**config.mk**
```make
export PLATFORM = asap7
export DESIGN_NAME = io_bank
export DESIGN_NICKNAME = d
export VERILOG_FILES = /design/src/rtl/io_bank.sv
export SDC_FILE = /design/constraint.sdc
export NUM_CORES = 1
export LEC_CHECK = 0
export BUFFER_PORTS_ARGS = -buffer_cell BUFx4_ASAP7_75t_R
export CORE_MARGIN = 2
export CORE_UTILIZATION = 35
export CORNER = TC
export CTS_CLUSTER_DIAMETER = 30
export CTS_CLUSTER_SIZE = 8
export DETAILED_ROUTE_END_ITERATION = 10
export GPL_TIMING_DRIVEN = 0
export PLACE_DENSITY_LB_ADDON = 0.05
export SYNTH_ARGS = -nofsm -noshare
export SYNTH_HDL_FRONTEND = slang
export SYNTH_SLANG_ARGS = --single-unit
```
**constraint.sdc**
```tcl
# times in ps, capacitances in fF
create_clock -name clk -period 270 [get_ports clk]
set_clock_uncertainty 10 [all_clocks]
set_input_delay 0 -clock clk [delete_from_list [all_inputs] [get_ports clk]]
set_output_delay 0 -clock clk [all_outputs]
set_load 3 [all_outputs]
```
**src/rtl/io_bank.sv**
```systemverilog
// Memory-mapped IO bank: GPIO out/in, 32-bit compare timer with interrupt, TX byte FIFO.
// Define IO_BANK_TIMER_EN to build the timer; without it the timer words read 0 and irq is 0.
module io_bank #(
    parameter int FIFO_DEPTH       = 4,
    parameter int GPIO_SYNC_STAGES = 2
) (
    input  logic        clk,
    input  logic        reset,
    input  logic [7:0]  io_addr,
    input  logic        io_en,
    input  logic        io_we,
    input  logic [31:0] io_data_write,
    output logic [31:0] io_data_read,
    input  logic [31:0] gpio_in,
    output logic [31:0] gpio_out,
    output logic [7:0]  tx_data,
    output logic        tx_valid,
    input  logic        tx_ready,
    output logic        irq
);
    localparam int AW = $clog2(FIFO_DEPTH);
    localparam int CW = AW + 1;

    localparam logic [5:0] W_GPIO_OUT = 6'h00;
    localparam logic [5:0] W_GPIO_IN  = 6'h01;
    localparam logic [5:0] W_TCOUNT   = 6'h02;
    localparam logic [5:0] W_TCMP     = 6'h03;
    localparam logic [5:0] W_TCTRL    = 6'h04;
    localparam logic [5:0] W_TX_DATA  = 6'h05;
    localparam logic [5:0] W_TX_STAT  = 6'h06;

    logic [5:0] word;
    logic       wr, rd;
    logic       unused_addr;

    assign word        = io_addr[7:2];
    assign wr          = io_en & io_we;
    assign rd          = io_en & ~io_we;
    assign unused_addr = ^io_addr[1:0];

    // GPIO
    logic [GPIO_SYNC_STAGES-1:0][31:0] sync_pipe;
    logic [31:0] gpio_sync;

    assign gpio_sync = sync_pipe[GPIO_SYNC_STAGES-1];

    always_ff @(posedge clk or posedge reset) begin
        if (reset) begin
            gpio_out  <= '0;
            sync_pipe <= '0;
        end else begin
            if (wr && word == W_GPIO_OUT) gpio_out <= io_data_write;
            sync_pipe[0] <= gpio_in;
            for (int i = 1; i < GPIO_SYNC_STAGES; i++) sync_pipe[i] <= sync_pipe[i-1];
        end
    end

    // TX FIFO: a pop frees a slot in the same cycle, so push-while-full-and-popping is accepted
    logic [7:0]    mem [FIFO_DEPTH];
    logic [AW-1:0] wr_ptr, rd_ptr;
    logic [CW-1:0] count;
    logic          overflow;
    logic          full, empty, push_req, pop, push, drop;

    assign full     = (count == CW'(FIFO_DEPTH));
    assign empty    = (count == '0);
    assign tx_valid = ~empty;
    assign tx_data  = mem[rd_ptr];
    assign push_req = wr && word == W_TX_DATA;
    assign pop      = tx_valid & tx_ready;
    assign push     = push_req & (~full | pop);
    assign drop     = push_req & full & ~pop;

    always_ff @(posedge clk) begin
        if (push) mem[wr_ptr] <= io_data_write[7:0];
    end

    always_ff @(posedge clk or posedge reset) begin
        if (reset) begin
            wr_ptr   <= '0;
            rd_ptr   <= '0;
            count    <= '0;
            overflow <= 1'b0;
        end else begin
            if (push) wr_ptr <= wr_ptr + AW'(1);
            if (pop)  rd_ptr <= rd_ptr + AW'(1);
            case ({push, pop})
                2'b10:   count <= count + CW'(1);
                2'b01:   count <= count - CW'(1);
                default: count <= count;
            endcase
            overflow <= drop | (overflow & ~(wr && word == W_TX_STAT && io_data_write[7]));
        end
    end

    logic [31:0] tcount_rd, tcmp_rd, tctrl_rd;

`ifdef IO_BANK_TIMER_EN
    logic [31:0] tcount, tcmp;
    logic        t_en, t_irq_en, t_match, irq_q;
    logic        hit, ctrl_wr, match_n, irq_en_n;

    assign hit      = t_en && (tcount == tcmp);
    assign ctrl_wr  = wr && word == W_TCTRL;
    // a match landing in the same cycle as its W1C clear survives
    assign match_n  = hit | (t_match & ~(ctrl_wr & io_data_write[2]));
    assign irq_en_n = ctrl_wr ? io_data_write[1] : t_irq_en;

    always_ff @(posedge clk or posedge reset) begin
        if (reset) begin
            tcount   <= '0;
            tcmp     <= '0;
            t_en     <= 1'b0;
            t_irq_en <= 1'b0;
            t_match  <= 1'b0;
            irq_q    <= 1'b0;
        end else begin
            if (wr && word == W_TCOUNT) tcount <= io_data_write;
            else if (hit)               tcount <= '0;
            else if (t_en)              tcount <= tcount + 32'd1;
            if (wr && word == W_TCMP) tcmp <= io_data_write;
            if (ctrl_wr) t_en <= io_data_write[0];
            t_irq_en <= irq_en_n;
            t_match  <= match_n;
            irq_q    <= match_n & irq_en_n;
        end
    end

    assign irq       = irq_q;
    assign tcount_rd = tcount;
    assign tcmp_rd   = tcmp;
    assign tctrl_rd  = {29'd0, t_match, t_irq_en, t_en};
`else
    assign irq       = 1'b0;
    assign tcount_rd = '0;
    assign tcmp_rd   = '0;
    assign tctrl_rd  = '0;
`endif

    always_comb begin
        io_data_read = '0;
        if (rd) begin
            case (word)
                W_GPIO_OUT: io_data_read = gpio_out;
                W_GPIO_IN:  io_data_read = gpio_sync;
                W_TCOUNT:   io_data_read = tcount_rd;
                W_TCMP:     io_data_read = tcmp_rd;
                W_TCTRL:    io_data_read = tctrl_rd;
                W_TX_STAT:  io_data_read = {24'd0, overflow, 5'(count), empty, full};
                default:    io_data_read = '0;
            endcase
        end
    end
endmodule

```
**asap7_excerpts/config.mk**
```make
# Excerpt of asap7/config.mk
# The design's config.mk overrides what is set with ?=.
export DONT_USE_CELLS          = *x1p*_ASAP7* *xp*_ASAP7*
export DONT_USE_CELLS          += SDF* ICG*
export IO_PLACER_H             ?= M4
export IO_PLACER_V             ?= M5
export PLACE_DENSITY ?= 0.60
export MIN_ROUTING_LAYER       ?= M2
export MIN_CLK_ROUTING_LAYER   ?= M4
export MAX_ROUTING_LAYER       ?= M7
```
**asap7_excerpts/tech.lef**
```lef
# Excerpt of asap7/lef/asap7_tech_1x_201209.lef
LAYER M2
  TYPE ROUTING ;
  DIRECTION HORIZONTAL ;
  WIDTH 0.018 ;
  PITCH 0.045 0.036 ;
END M2
LAYER M3
  TYPE ROUTING ;
  DIRECTION VERTICAL ;
  PITCH 0.036 ;
  WIDTH 0.018 ;
END M3
LAYER M4
  TYPE ROUTING ;
  DIRECTION HORIZONTAL ;
  PITCH 0.048 ;
  WIDTH 0.024 ;
END M4
LAYER M5
  TYPE ROUTING ;
  DIRECTION VERTICAL ;
  PITCH 0.048 ;
  WIDTH 0.024 ;
END M5
LAYER M6
  TYPE ROUTING ;
  DIRECTION HORIZONTAL ;
  PITCH 0.064 ;
  WIDTH 0.032 ;
END M6
LAYER M7
  TYPE ROUTING ;
  DIRECTION VERTICAL ;
  PITCH 0.064 ;
  WIDTH 0.032 ;
  TYPE ROUTING ;
  DIRECTION VERTICAL ;
END M7
# Excerpt of asap7/lef/asap7sc7p5t_28_R_1x_220121a.lef
SITE asap7sc7p5t
  CLASS CORE ;
  SIZE 0.054 BY 0.270 ;
END asap7sc7p5t
```
**asap7_excerpts/setRC.tcl**
```tcl
# Excerpt of asap7/setRC.tcl
# Resistance in kohm and capacitance in fF, per um of wire. Final timing uses extracted values instead.
set_layer_rc -layer M2 -resistance 4.62311E-02 -capacitance 1.84542E-01
set_layer_rc -layer M3 -resistance 3.63251E-02 -capacitance 1.53955E-01
set_layer_rc -layer M4 -resistance 2.03083E-02 -capacitance 1.89434E-01
set_layer_rc -layer M5 -resistance 1.93005E-02 -capacitance 1.71593E-01
set_layer_rc -layer M6 -resistance 1.18619E-02 -capacitance 1.76146E-01
set_layer_rc -layer M7 -resistance 1.25311E-02 -capacitance 1.47030E-01
set_wire_rc -signal -resistance 3.23151E-02 -capacitance 1.73323E-01
set_wire_rc -clock -resistance 5.13971E-02 -capacitance 1.44549E-01
```
**asap7_excerpts/cells.lib**
```liberty
/* An excerpt, not the whole library; the values are those that the flow read. It holds, for a
   selection of cell families, the type with the most total area after synthesis (run 1). Some cells
   of the worst setup path after synthesis (run 1) are included. Delay tables are given for some
   arcs of that path, cut to the rows and columns near its slews and loads. The other tables are
   samples, cut to their first index points. All files have the units and conditions of the first.
   Everything else is left out. */
/* asap7/lib/NLDM/asap7sc7p5t_INVBUF_RVT_TT_nldm_220122.lib.gz */
library (asap7sc7p5t_INVBUF_RVT_TT_nldm_211120) {
  delay_model : table_lookup;
  capacitive_load_unit (1,ff);
  leakage_power_unit : "1pW";
  time_unit : "1ps";
  voltage_unit : "1V";
  input_threshold_pct_fall : 50;
  input_threshold_pct_rise : 50;
  nom_temperature : 25;
  nom_voltage : 0.7;
  output_threshold_pct_fall : 50;
  output_threshold_pct_rise : 50;
  slew_lower_threshold_pct_fall : 10;
  slew_lower_threshold_pct_rise : 10;
  slew_upper_threshold_pct_fall : 90;
  slew_upper_threshold_pct_rise : 90;
  operating_conditions (PVT_0P7V_25C) {
    process : 1;
    temperature : 25;
    voltage : 0.7;
  }
  lu_table_template (delay_template_7x7_x1) {
    variable_1 : input_net_transition;
    variable_2 : total_output_net_capacitance;
  }
  cell (BUFx3_ASAP7_75t_R) {
    area : 0.08748;
    pin (Y) {
      direction : output;
      function : "A";
      timing () {
        related_pin : "A";
        timing_sense : positive_unate;
        timing_type : combinational;
        cell_fall (delay_template_7x7_x1) {
          index_1 ("10, 20, 40");
          index_2 ("2.88, 5.76");
          values ( \
            "20.5664, 24.3236", \
            "24.2364, 27.9728", \
            "30.5576, 34.4179" \
          );
        }
      }
    }
    pin (A) {
      direction : input;
      capacitance : 0.62959;
    }
  }
}
/* asap7/lib/NLDM/asap7sc7p5t_OA_RVT_TT_nldm_211120.lib.gz */
library (asap7sc7p5t_OA_RVT_TT_nldm_211120) {
  lu_table_template (delay_template_7x7_x1) {
    variable_1 : input_net_transition;
    variable_2 : total_output_net_capacitance;
  }
  cell (OA21x2_ASAP7_75t_R) {
    area : 0.10206;
    leakage_power () {
      value : 177.822;
    }
    pin (Y) {
      direction : output;
      function : "(A1 * B) + (A2 * B)";
      timing () {
        related_pin : "A2";
        timing_sense : positive_unate;
        timing_type : combinational;
        cell_rise (delay_template_7x7_x1) {
          index_1 ("10, 20, 40");
          index_2 ("1.44, 2.88");
          values ( \
            "21.9589, 25.6327", \
            "25.0815, 28.7889", \
            "30.4579, 34.2161" \
          );
        }
      }
    }
    pin (A1) {
      direction : input;
      capacitance : 0.554684;
    }
    pin (A2) {
      direction : input;
      capacitance : 0.584891;
    }
    pin (B) {
      direction : input;
      capacitance : 0.572654;
    }
  }
}
/* asap7/lib/NLDM/asap7sc7p5t_SEQ_RVT_TT_nldm_220123.lib */
library (asap7sc7p5t_SEQ_RVT_TT_nldm_220123) {
  lu_table_template (delay_template_7x7) {
    variable_1 : input_net_transition;
    variable_2 : total_output_net_capacitance;
  }
  power_lut_template (passive_power_template_7x1) {
    variable_1 : input_transition_time;
  }
  cell (DFFASRHQNx1_ASAP7_75t_R) {
    area : 0.37908;
    leakage_power () {
      value : 288.555;
    }
    pin (QN) {
      direction : output;
      function : "IQN";
      timing () {
        related_pin : "CLK";
        timing_sense : non_unate;
        timing_type : rising_edge;
        cell_rise (delay_template_7x7) {
          index_1 ("5, 10");
          index_2 ("0.72, 1.44");
          values ( \
            "51.286, 56.4726", \
            "53.0107, 58.1956" \
          );
        }
      }
    }
    pin (CLK) {
      direction : input;
      capacitance : 0.462899;
      internal_power () {
        when : "(!D * !RESETN * !SETN * !QN)";
        rise_power (passive_power_template_7x1) {
          index_1 ("5, 10");
          values ( \
            "0.267014, 0.264108" \
          );
        }
      }
    }
    pin (D) {
      direction : input;
      capacitance : 0.561679;
    }
    pin (RESETN) {
      direction : input;
      capacitance : 0.73979;
    }
    pin (SETN) {
      direction : input;
      capacitance : 1.07945;
    }
    ff (IQN,IQNN) {
      clear : "!SETN";
      clocked_on : "CLK";
      next_state : "!D";
      preset : "!RESETN";
    }
  }
}
/* asap7/lib/NLDM/asap7sc7p5t_SIMPLE_RVT_TT_nldm_211120.lib.gz */
library (asap7sc7p5t_SIMPLE_RVT_TT_nldm_211120) {
  lu_table_template (delay_template_7x7_x1) {
    variable_1 : input_net_transition;
    variable_2 : total_output_net_capacitance;
  }
  cell (NAND2x1_ASAP7_75t_R) {
    area : 0.08748;
    leakage_power () {
      value : 91.2355;
    }
    pin (Y) {
      direction : output;
      function : "(!A) + (!B)";
    }
    pin (A) {
      direction : input;
      capacitance : 0.990183;
    }
    pin (B) {
      direction : input;
      capacitance : 0.990331;
    }
  }
  cell (NAND3x1_ASAP7_75t_R) {
    area : 0.16038;
    pin (Y) {
      direction : output;
      function : "(!A) + (!B) + (!C)";
      timing () {
        related_pin : "A";
        timing_sense : negative_unate;
        timing_type : combinational;
        cell_rise (delay_template_7x7_x1) {
          index_1 ("10, 20, 40");
          index_2 ("5.76, 11.52");
          values ( \
            "32.164, 55.0743", \
            "35.6687, 58.6012", \
            "42.906, 65.9822" \
          );
        }
      }
    }
    pin (A) {
      direction : input;
      capacitance : 1.29358;
    }
    pin (B) {
      direction : input;
      capacitance : 1.26033;
    }
    pin (C) {
      direction : input;
      capacitance : 1.208;
    }
  }
  cell (NOR2x1_ASAP7_75t_R) {
    area : 0.08748;
    leakage_power () {
      value : 82.0628;
    }
    pin (Y) {
      direction : output;
      function : "(!A * !B)";
    }
    pin (A) {
      direction : input;
      capacitance : 1.00136;
    }
    pin (B) {
      direction : input;
      capacitance : 1.01718;
    }
  }
  cell (OR3x1_ASAP7_75t_R) {
    area : 0.08748;
    pin (Y) {
      direction : output;
      function : "(A) + (B) + (C)";
      timing () {
        related_pin : "C";
        timing_sense : positive_unate;
        timing_type : combinational;
        cell_fall (delay_template_7x7_x1) {
          index_1 ("5, 10, 20, 40");
          index_2 ("0.72, 1.44, 2.88");
          values ( \
            "27.9606, 31.5357, 37.4773", \
            "29.074, 32.6708, 38.621", \
            "31.1625, 34.7543, 40.6799", \
            "34.8504, 38.4776, 44.4442" \
          );
        }
      }
    }
    pin (A) {
      direction : input;
      capacitance : 0.591509;
    }
    pin (B) {
      direction : input;
      capacitance : 0.553062;
    }
    pin (C) {
      direction : input;
      capacitance : 0.553348;
    }
  }
}
```
**Use of the excerpt's cells after synthesis (run 1)**

Cells by type:

| cell | count | area (um^2) |
|---|---|---|
| DFFASRHQNx1 | 104 | 39.424 |
| NOR2x1 | 65 | 5.686 |
| OA21x2 | 48 | 4.899 |
| NAND2x1 | 53 | 4.636 |
| OR3x1 | 8 | 0.700 |
| BUFx3 | 7 | 0.612 |
| NAND3x1 | 2 | 0.321 |
| types not in the excerpt (24) | 260 | 28.825 |
| all cells | 547 | 85.103 |

**Slew, load and delay along the worst setup path after synthesis (run 1)**

No wires, ideal clock.

- Path type: register to register
- Launch clock arrival: 0.0 ps

Arcs:

| cell | arc | transitions | input transition (ps) | load capacitance (fF) | cell delay (ps) |
|---|---|---|---|---|---|
| DFFASRHQNx1 | CLK->QN | rise->rise | 0.0 | 0.53 | 48.2 |
| BUFx2 | A->Y | rise->rise | 17.2 | 5.92 | 31.0 |
| NAND2x1 | B->Y | rise->fall | 29.6 | 1.11 | 13.3 |
| OR3x1 | C->Y | fall->fall | 15.4 | 0.63 | 29.8 |
| BUFx3 | A->Y | fall->fall | 11.5 | 5.52 | 24.5 |
| NAND3x1 | A->Y | fall->rise | 17.0 | 6.56 | 37.8 |
| BUFx3 | A->Y | rise->rise | 70.3 | 6.65 | 39.0 |
| OA21x2 | A2->Y | rise->rise | 25.0 | 0.56 | 24.2 |

- Arrival time: 247.8 ps
- Data required time: 242.3 ps
- Slack: -5.5 ps

==> results of run 1 <==
[cells in the final DEF, fill, tap and decap left out, drive strengths merged, types with 2 or more instances in the layout]
master,Yosys,final
INV,90,99
NAND2,53,53
OA22,32,32
DFFASRHQN,104,104
AND2,2,2
NAND3,2,2
BUF,34,581
AND3,7,7
TIEHI,1,104
DFFHQN,32,32
NOR2,65,65
AO21,40,40
OA211,8,8
XNOR2,4,4
OR3,8,8
AND4,4,4
OA21,48,48
OR4,4,4
[cells by family after synthesis]
group	count (synthesis)	synth area share
buf+inv	124	0.0877
simple gates	149	0.160
xor+xnor	4	0.00754
other cells	2	0.00103
compound gates	132	0.171
flops	136	0.573
[repair_timing]
item / 4_1_cts / 5_1_grt
pin swaps: 3 / 6
hold buffers: 192 / 167
setup endpoints to repair: 42 / 45
gates resized for setup: 47 / 34
setup buffers: 11 / 5
gates cloned: 1 / 2
hold endpoints to repair: 206 / 56
[area by class of cell]
type                       instances  area (µm²)
tap                              114        3.32
clock inverter                     9       0.802
multi-input combinational        285        29.9
inverter                          90        3.99
clock buffer                      22        4.17
fill                            1201        93.6
sequential                       136        48.8
tie                              105        4.59
timing repair buffer             527        45.0
buffer                            32        4.42
[final timing paths]
kind	slack [ps]	cells after the start	from	to
max in group asynchronous	145	8	reset	count[0]$_DFFE_PP0P_
hold / removal	6	6	io_data_write[13]	gpio_out[13]$_DFFE_PP0P_
setup / recovery	-21	6	rd_ptr[1]$_DFFE_PP0P_	tx_data[0]
hold reg to reg	31	1	sync_pipe[31]$_DFF_PP0_	gpio_sync[31]$_DFF_PP0_
setup reg to reg	-0.5	9	count[1]$_DFFE_PP0P_	mem[3][2]$_DFFE_PP_
min in group asynchronous	26	8	reset	sync_pipe[19]$_DFF_PP0_
[power by group through the flow]
| stage | clock network, mW | registers, mW | logic, mW |
|---|---|---|---|
| after floorplan | 0 | 0.609 | 0.271 |
| after CTS | 0.584 | 0.602 | 0.537 |
| after global placement | 0 | 0.613 | 0.397 |
| after detailed placement | 0 | 0.612 | 0.404 |
| final | 0.578 | 0.604 | 0.590 |
| after global routing | 0.604 | 0.606 | 0.616 |
[state kept, by name (all words and copies together), names as in the netlist]
| signal | cells |
|---|---|
| gpio_out | 32 |
| sync_pipe | 32 |
| wr_ptr | 2 |
| rd_ptr | 2 |
| overflow | 1 |
| count | 3 |
| gpio_sync | 32 |
| mem | 32 |
[per-layer routing]
metal / track usage / vias to the layer above
M1: - / 2926
M2: 0.146 / 4016
M3: 0.141 / 357
M4: 0.0376 / 94
M5: 0.0232 / 0
M6: 0 / 0
M7: 0 / -
[critical path: stages, from the launching register on]
cell         delay (ps)
DFFASRHQNx1          59
BUFx6f               25
BUFx12f              20
NAND2x1               8
OA211x2              35
AO21x1               26
BUFx6f               20
[metrics by stage]
step	instances	hold WS, ps
6_report	1320	5.58
5_1_grt	1320	0.886
4_1_cts	1147	-55.6
3_5_place_dp	913	2.58
3_3_place_gp	911	2.55
2_1_floorplan	650	-20.4
==> impl_metrics.yaml, run 1 <==
timing:
  setup_violations: 12
  setup_slack_ps: -20.7
  hold_violations: 0
  grt_setup_unrepaired: "true"
  fin_crit_ps: 291
  max_freq_mhz: 3440
  finalCritPeriodShare: 1.08
  final_max_slew_viol_count: 0
  worst_pin_slew_ps: 134
  slew_headroom: 0.581
  tns_ps: -156
detailed_routing:
  drt_wl_total_um: 2430
  via_per_inst: 5.60
  m3_length_um: 1210
  drt_iter0_drc: 162
  ant_nets: 0
  wl_m2_um: 875
  wl_m4_um: 246
  routedWlPerCell_um: 1.84
  drc_errors: 0
  vias: 7393
  dr.pass1.iters: 3
  top_layer: "M5"
power:
  combPwrFrac: 0.333
  pwr-share-seq: 0.341
  power_density_nw_per_um2: 12200
  pwr-share-clk: 0.326
  swShare: 0.295
  p_int_mw: 1.25
  power.leakage_nw: 137
  power_mw: 1.77
  power_switching_mw: 0.522
  peakVddDrop_v: 0.00622
placed_design:
  gp_congestion: 0.549
  post-dp-hpwl_um: 1590
  pre_cts_ws_ps: -11.9
  place_area_um2: 109
  portBuffers: 147
global_route:
  grt_usage: 0.0707
  grt_pass1_wl_um: 3480
  grt_max_degree: 40
  grt_pass1_vias: 6735
  grt.overflow.total: 0
worst_setup_path:
  cp.arrival_ps: 281
  worst-endpoint-required_ps: 260
  cp-end-kind: "output pin"
  crit_type: "reg -> out"
  start_kind: "flop"
  cp_max_fo: 6
logic_synthesis:
  synth-seq-cells: 136
  synth_common_cells: "104 x DFFASRHQNx1, 90 x INVx1, 65 x NOR2x1"
  synthFlopType: "DFFASRHQNx1"
  synth_area_leader_cell: "DFFASRHQNx1"
  synthesis.area_um2: 85.1
  synth-seq-area-share: 0.573
  yosysTopAreaCellShare: 0.463
  synthArstFlopShare: 0.765
  ys_types: 31
  synth_area_leaders: "DFFASRHQNx1 46%, DFFHQNx1 11%, NOR2x1 6.7%"
  postSynthCellCount: 547
  yosysMostFrequentCell: "DFFASRHQNx1"
  syn_avg_cell_area_um2: 0.156
  yosys_warnings: 1
die:
  die_area_um2: 384
  ios: 151
  die_w_um: 19.6
  core_um2: 239
  rows: 57
  die_h_um: 19.6
  start_util: 0.357
clocking:
  cts_buffer_depth: 2
  cts_buffers: 17
  htree_levels: 4
  root_buffer: "BUFx4"
  cts_sinks: 136
  cts_tree: "done"
  clock_latency_ps: 86
  clk_pin_slew_ps: 16
run:
  maxCapViolations: 0
hold_path:
  min_path_type: "in -> reg"
cells_and_area:
  nets: 1271
  final_core_utilization: 0.607
  synthToLayoutAreaGrowth_pct: 70.3
  fin_area_um2: 145
  drive_above_1_share: 0.584
  num_antenna_cells: 0
run_status:
  run_status: "complete, but fails checks"
  violations: "setup timing"
(Power assumes the default switching activity.)
==> inputs of run 2 (changes only) <==
ABC_AREA = 1   (was unset)
CORE_MARGIN = unset   (was 2)
==> run 2 against run 1 <==
The run still ends with setup timing unresolved. Total power grew 8.0%. First-iteration DRC count shrank 26%. Fmax fell by 5.0%. Critical path depth did not move. Critical path type unchanged. Largest cell class unchanged.
==> impl_metrics.yaml, run 2 <==
clocking:
  cts_buffer_depth: 2
  clock_latency_ps: 86
  root_buffer: "BUFx4"
  cts_buffers: 17
  htree_levels: 4
  clk_pin_slew_ps: 17
  cts_tree: "done"
  cts_sinks: 136
detailed_routing:
  wl_m4_um: 176
  m3_length_um: 1180
  ant_nets: 0
  top_layer: "M5"
  drt_iter0_drc: 120
  via_per_inst: 5.54
  vias: 7747
  dr.pass1.iters: 3
  drc_errors: 0
  routedWlPerCell_um: 1.70
  drt_wl_total_um: 2370
  wl_m2_um: 953
timing:
  setup_slack_ps: -35.9
  tns_ps: -373
  grt_setup_unrepaired: "true"
  hold_violations: 0
  max_freq_mhz: 3270
  slew_headroom: 0.654
  worst_pin_slew_ps: 111
  fin_crit_ps: 306
  setup_violations: 34
  final_max_slew_viol_count: 0
  finalCritPeriodShare: 1.13
worst_setup_path:
  cp-end-kind: "output pin"
  cpPeakStageDelay_ps: 75
  worst-endpoint-required_ps: 260
  crit_type: "reg -> out"
  path_delay_family: "flip-flops"
  cp.arrival_ps: 296
  start_kind: "flop"
  cp_num_buf_inv: 3
  cp_slowest_cell: "DFFASRHQNx1"
  path_cells: "BUFx3 -> BUFx6f -> AO21x1 -> AO21x1 -> NAND2x1 -> BUFx6f"
  cp_max_fo: 5
cells_and_area:
  layout_common_cells: "373 x BUFx2, 136 x BUFx4, 108 x INVx1, 104 x DFFASRHQNx1, 104 x TIEHIx1"
  drive_above_1_share: 0.514
  num_antenna_cells: 0
  synthToLayoutAreaGrowth_pct: 67.4
  final_common_cell: "BUFx2"
  instances_no_fill: 1399
  nets: 1345
die:
  die_area_um2: 326
  core_um2: 255
  start_util: 0.354
  die_w_um: 18.0
  ios: 151
  rows: 59
  die_h_um: 18.0
logic_synthesis:
  syn_avg_cell_area_um2: 0.149
  yosysTopAreaCellShare: 0.437
  ys_types: 30
  synth_common_cells: "110 x INVx1, 104 x DFFASRHQNx1, 97 x AO21x1"
  synth-seq-area-share: 0.541
  yosys_warnings: 1
  synthesis.area_um2: 90.1
  synth-seq-cells: 136
  postSynthCellCount: 603
  synthFlopType: "DFFASRHQNx1"
  synth_area_leaders: "DFFASRHQNx1 44%, DFFHQNx1 10%, AO21x1 9.4%"
  yosysMostFrequentCell: "INVx1"
  synthArstFlopShare: 0.765
  synth_area_leader_cell: "DFFASRHQNx1"
placed_design:
  gp_congestion: 0.529
  portBuffers: 147
  dp.cells: 973
  pre_cts_ws_ps: -31.9
  post-dp-hpwl_um: 1530
power:
  power.leakage_nw: 135
  power_mw: 1.91
  power_density_nw_per_um2: 12700
  peakVddDrop_v: 0.00560
global_route:
  grt.overflow.total: 0
  grt_pass1_vias: 7193
  grt_pass1_wl_um: 3510
  grt_usage: 0.0847
  grt_max_degree: 46
run_status:
  violations: "setup timing"
  run_status: "complete, but fails checks"
run:
  maxCapViolations: 0
hold_path:
  min_path_type: "in -> reg"
run 2: cell types whose count changed after synthesis, sizes merged, moves of 20 or more:
cell,change
AOI22,+26
INV,+26
OA22,-27
OAI21,+20
OA21,-48
AO21,+57
run 2: logic make-up after synthesis:
family,count (synthesis),share of synthesized area
AND/OR/NAND/NOR,153,0.167
AO/OA/AOI/OAI,162,0.189
flip-flops,136,0.541
buffers and inverters,145,0.0932
XOR/XNOR,5,0.00890
other,2,0.000970
run 2: repair_timing:
item                                   CTS  global route
endpoints found under the hold margin  207            53
pin swaps                               16            19
gates resized for setup                 44            20
setup buffers                           19             8
gates cloned                             0             1
setup endpoints to repair               45            63
hold buffers                           209           157
run 2: power breakdown:
part	switching, mW	internal [mW]
logic	0.324	0.385
registers	0.0360	0.596
clock network	0.280	0.291
total	0.640	1.27
run 2: layout make-up:
type,instances,area (µm²)
timing repair buffer,543,46.3
tap,118,3.44
sequential,136,48.8
fill,1335,104
buffer,29,3.75
multi-input combinational,320,33.4
inverter,116,5.22
tie,105,4.59
clock buffer,17,3.37
clock inverter,15,2.10
run 2: stage by stage:
stage          area, µm²  utilization  hold slack (ps)
2_1_floorplan       94.7            -            -20.4
3_3_place_gp         113        0.444             2.52
3_5_place_dp         114        0.448             2.55
4_1_cts              138        0.541            -55.4
5_1_grt              151        0.593           -0.349
6_report             151        0.593             3.56
run 2: metal layers:
layer / track usage / vias to the layer above
M4: 0.0269 / 91
M1: - / 3103
M6: 0 / 0
M5: 0.0222 / 0
M3: 0.173 / 347
M7: 0 / -
M2: 0.193 / 4206
run 2: worst paths after layout:
kind                                               from                        to  slack, ps  cells after the start
worst max-delay path              rd_ptr[1]$_DFFE_PP0P_                tx_data[4]        -36                      6
worst min register to register  sync_pipe[30]$_DFF_PP0_   gpio_sync[30]$_DFF_PP0_         33                      1
min in group asynchronous                         reset   gpio_sync[18]$_DFF_PP0_          8                      7
max in group asynchronous                         reset   gpio_sync[25]$_DFF_PP0_        191                      7
worst min-delay path                  io_data_write[28]  gpio_out[28]$_DFFE_PP0P_          4                      6
worst max register to register     count[1]$_DFFE_PP0P_       mem[0][5]$_DFFE_PP_         -6                      8
run 2: worst reg2reg max path, stage by stage, from the launching register on:
cell and delay [ps]:
DFFASRHQNx1 70, AND2x4 33, NAND3x2 23, BUFx6f 22
NAND2x2 12, BUFx6f 21, OR3x1 29, BUFx6f 24
OAI21x1 17
==> inputs of run 3 (changes only) <==
CTS_BUF_LIST = BUFx8_ASAP7_75t_R   (was unset)
clock period = 307 ps   (was 270 ps; I/O delays follow)
==> run 3 against run 2 <==
The run now ends clean. Design area down 8.2%. Combinational power down 26%. Total power down 20%. Cell count down 9.4%. Non-clock buffer count down 131. Critical endpoint is now mem[1][4]$_DFFE_PP_.
==> impl_metrics.yaml, run 3 (same netlist as run 2, synthesis figures left out) <==
run_status:
  run_status: "finished, final reports clean"
placed_design:
  post-dp-hpwl_um: 1550
  portBuffers: 147
  pre_cts_ws_ps: 4.51
  dp.cells: 973
  gp_congestion: 0.543
  place_area_um2: 114
power:
  power_mw: 1.54
  peakVddDrop_v: 0.00416
  power.leakage_nw: 117
  power_density_nw_per_um2: 11100
run:
  maxCapViolations: 0
detailed_routing:
  wl_m2_um: 882
  drt_iter0_drc: 65
  drt_wl_total_um: 2220
  vias: 7184
  via_per_inst: 5.67
  ant_nets: 0
  dr.pass1.iters: 3
  m3_length_um: 1080
  routedWlPerCell_um: 1.75
  wl_m4_um: 176
  drc_errors: 0
die:
  start_util: 0.354
  die_area_um2: 326
  ios: 151
  rows: 59
  die_w_um: 18.0
  die_h_um: 18.0
  core_um2: 255
clocking:
  root_buffer: "BUFx8"
  cts_tree: "done"
  cts_sinks: 136
  clk_pin_slew_ps: 17
  htree_levels: 4
  cts_buffer_depth: 2
  clock_latency_ps: 64
  cts_buffers: 17
timing:
  hold_violations: 0
  finalCritPeriodShare: 0.966
  max_freq_mhz: 3370
  slew_headroom: 0.651
  worst_pin_slew_ps: 112
  setup_violations: 0
  fin_crit_ps: 297
  final_max_slew_viol_count: 0
  grt_setup_unrepaired: "false"
  setup_slack_ps: 10.4
cells_and_area:
  final-seq-area_um2: 48.8
  fin_area_um2: 139
  drive_above_1_share: 0.451
  final_common_cell: "BUFx2"
  num_antenna_cells: 0
  nets: 1214
  final_core_utilization: 0.544
  fill_cells: 1398
  instances_no_fill: 1268
  layout_common_cells: "265 x BUFx2, 147 x BUFx4, 109 x INVx1, 104 x DFFASRHQNx1, 104 x TIEHIx1"
  synthToLayoutAreaGrowth_pct: 53.6
  multi_input_area_um2: 32.9
global_route:
  grt_pass1_wl_um: 3480
  grt_max_degree: 44
  grt.overflow.total: 0
  grt_pass1_vias: 7120
  grt_usage: 0.0834
worst_setup_path:
  crit_type: "reg -> reg"
  cp-end-kind: "flop"
  worst-endpoint-required_ps: 348
  cp_max_fo: 10
  start_kind: "flop"
  cp.arrival_ps: 337
  r2r.worst_path.cells: 9
hold_path:
  hold-path-cell-count: 5
  min_path_type: "in -> reg"
-- run 3: cell count changes in the layout (fill, tap and decap cells not counted), moves of 2 or more --
cell,delta
BUFx10,-16
BUFx12f,-2
BUFx2,-108
BUFx3,-6
BUFx4,+11
BUFx6f,-27
BUFx8,+17
CKINVDCx5p33,+2
INVx3,-3
INVx4,+3
NAND2x1,+8
NAND2x2,-8
-- run 3: final timing paths --
kind	start	endpoint	slack, ps
worst max-delay path	count[0]$_DFFE_PP0P_	mem[1][4]$_DFFE_PP_	10
worst min-delay path	gpio_in[19]	sync_pipe[19]$_DFF_PP0_	4
worst max register to register	count[0]$_DFFE_PP0P_	mem[1][4]$_DFFE_PP_	10
worst min register to register	sync_pipe[1]$_DFF_PP0_	gpio_sync[1]$_DFF_PP0_	33
max in group asynchronous	reset	sync_pipe[11]$_DFF_PP0_	220
min in group asynchronous	reset	gpio_sync[19]$_DFF_PP0_	10
-- run 3: layer usage --
layer	share of wire	GRT usage	vias to the layer above
M3	0.49	0.171	352
M4	0.079	0.0263	88
M1	-	-	2842
M6	0	0	0
M7	0	0	-
M2	0.40	0.189	3902
M5	0.034	0.0210	0
-- run 3: layout make-up --
class / count / share of cell area
flip-flops and latches: 136 / 0.352
repair buffers: 413 / 0.254
multi-input cells: 320 / 0.238
inverters: 116 / 0.0378
tie cells: 105 / 0.0332
well taps: 118 / 0.0248
plain buffers: 28 / 0.0228
clock buffers: 17 / 0.0215
clock inverters: 15 / 0.0165
-- run 3: through the flow --
step	TNS, ps	hold WS, ps
floorplan	0	-20.4
finish	0	3.61
detailed placement	0	2.55
global placement	-8011	2.52
CTS	0	-33.7
global route	0	0.0944
-- run 3: what timing repair did --
item / 4_1_cts / 5_1_grt
setup endpoints to repair: 8 / 11
setup buffers: 3 / 7
resized for setup: 1 / 2
hold endpoints to repair: 145 / 22
pin swaps: 0 / 0
hold buffers: 203 / 51
-- run 3: power by group --
group | switching [mW] | internal (mW) | total [mW] | leakage [nW]
sequential | 0.0355 | 0.524 | 0.559 | 26.2
combinational | 0.256 | 0.271 | 0.527 | 85.0
clock | 0.234 | 0.215 | 0.449 | 5.81
-- run 3: worst max-delay path, stage by stage, from the launching register on --
cell         delay (ps)
DFFASRHQNx1          79
AND2x4               38
NAND3x2              22
INVx3                12
NOR2x2               13
BUFx6f               22
AND3x1               29
BUFx6f               25
NAND2x1              16
NAND2x2              12
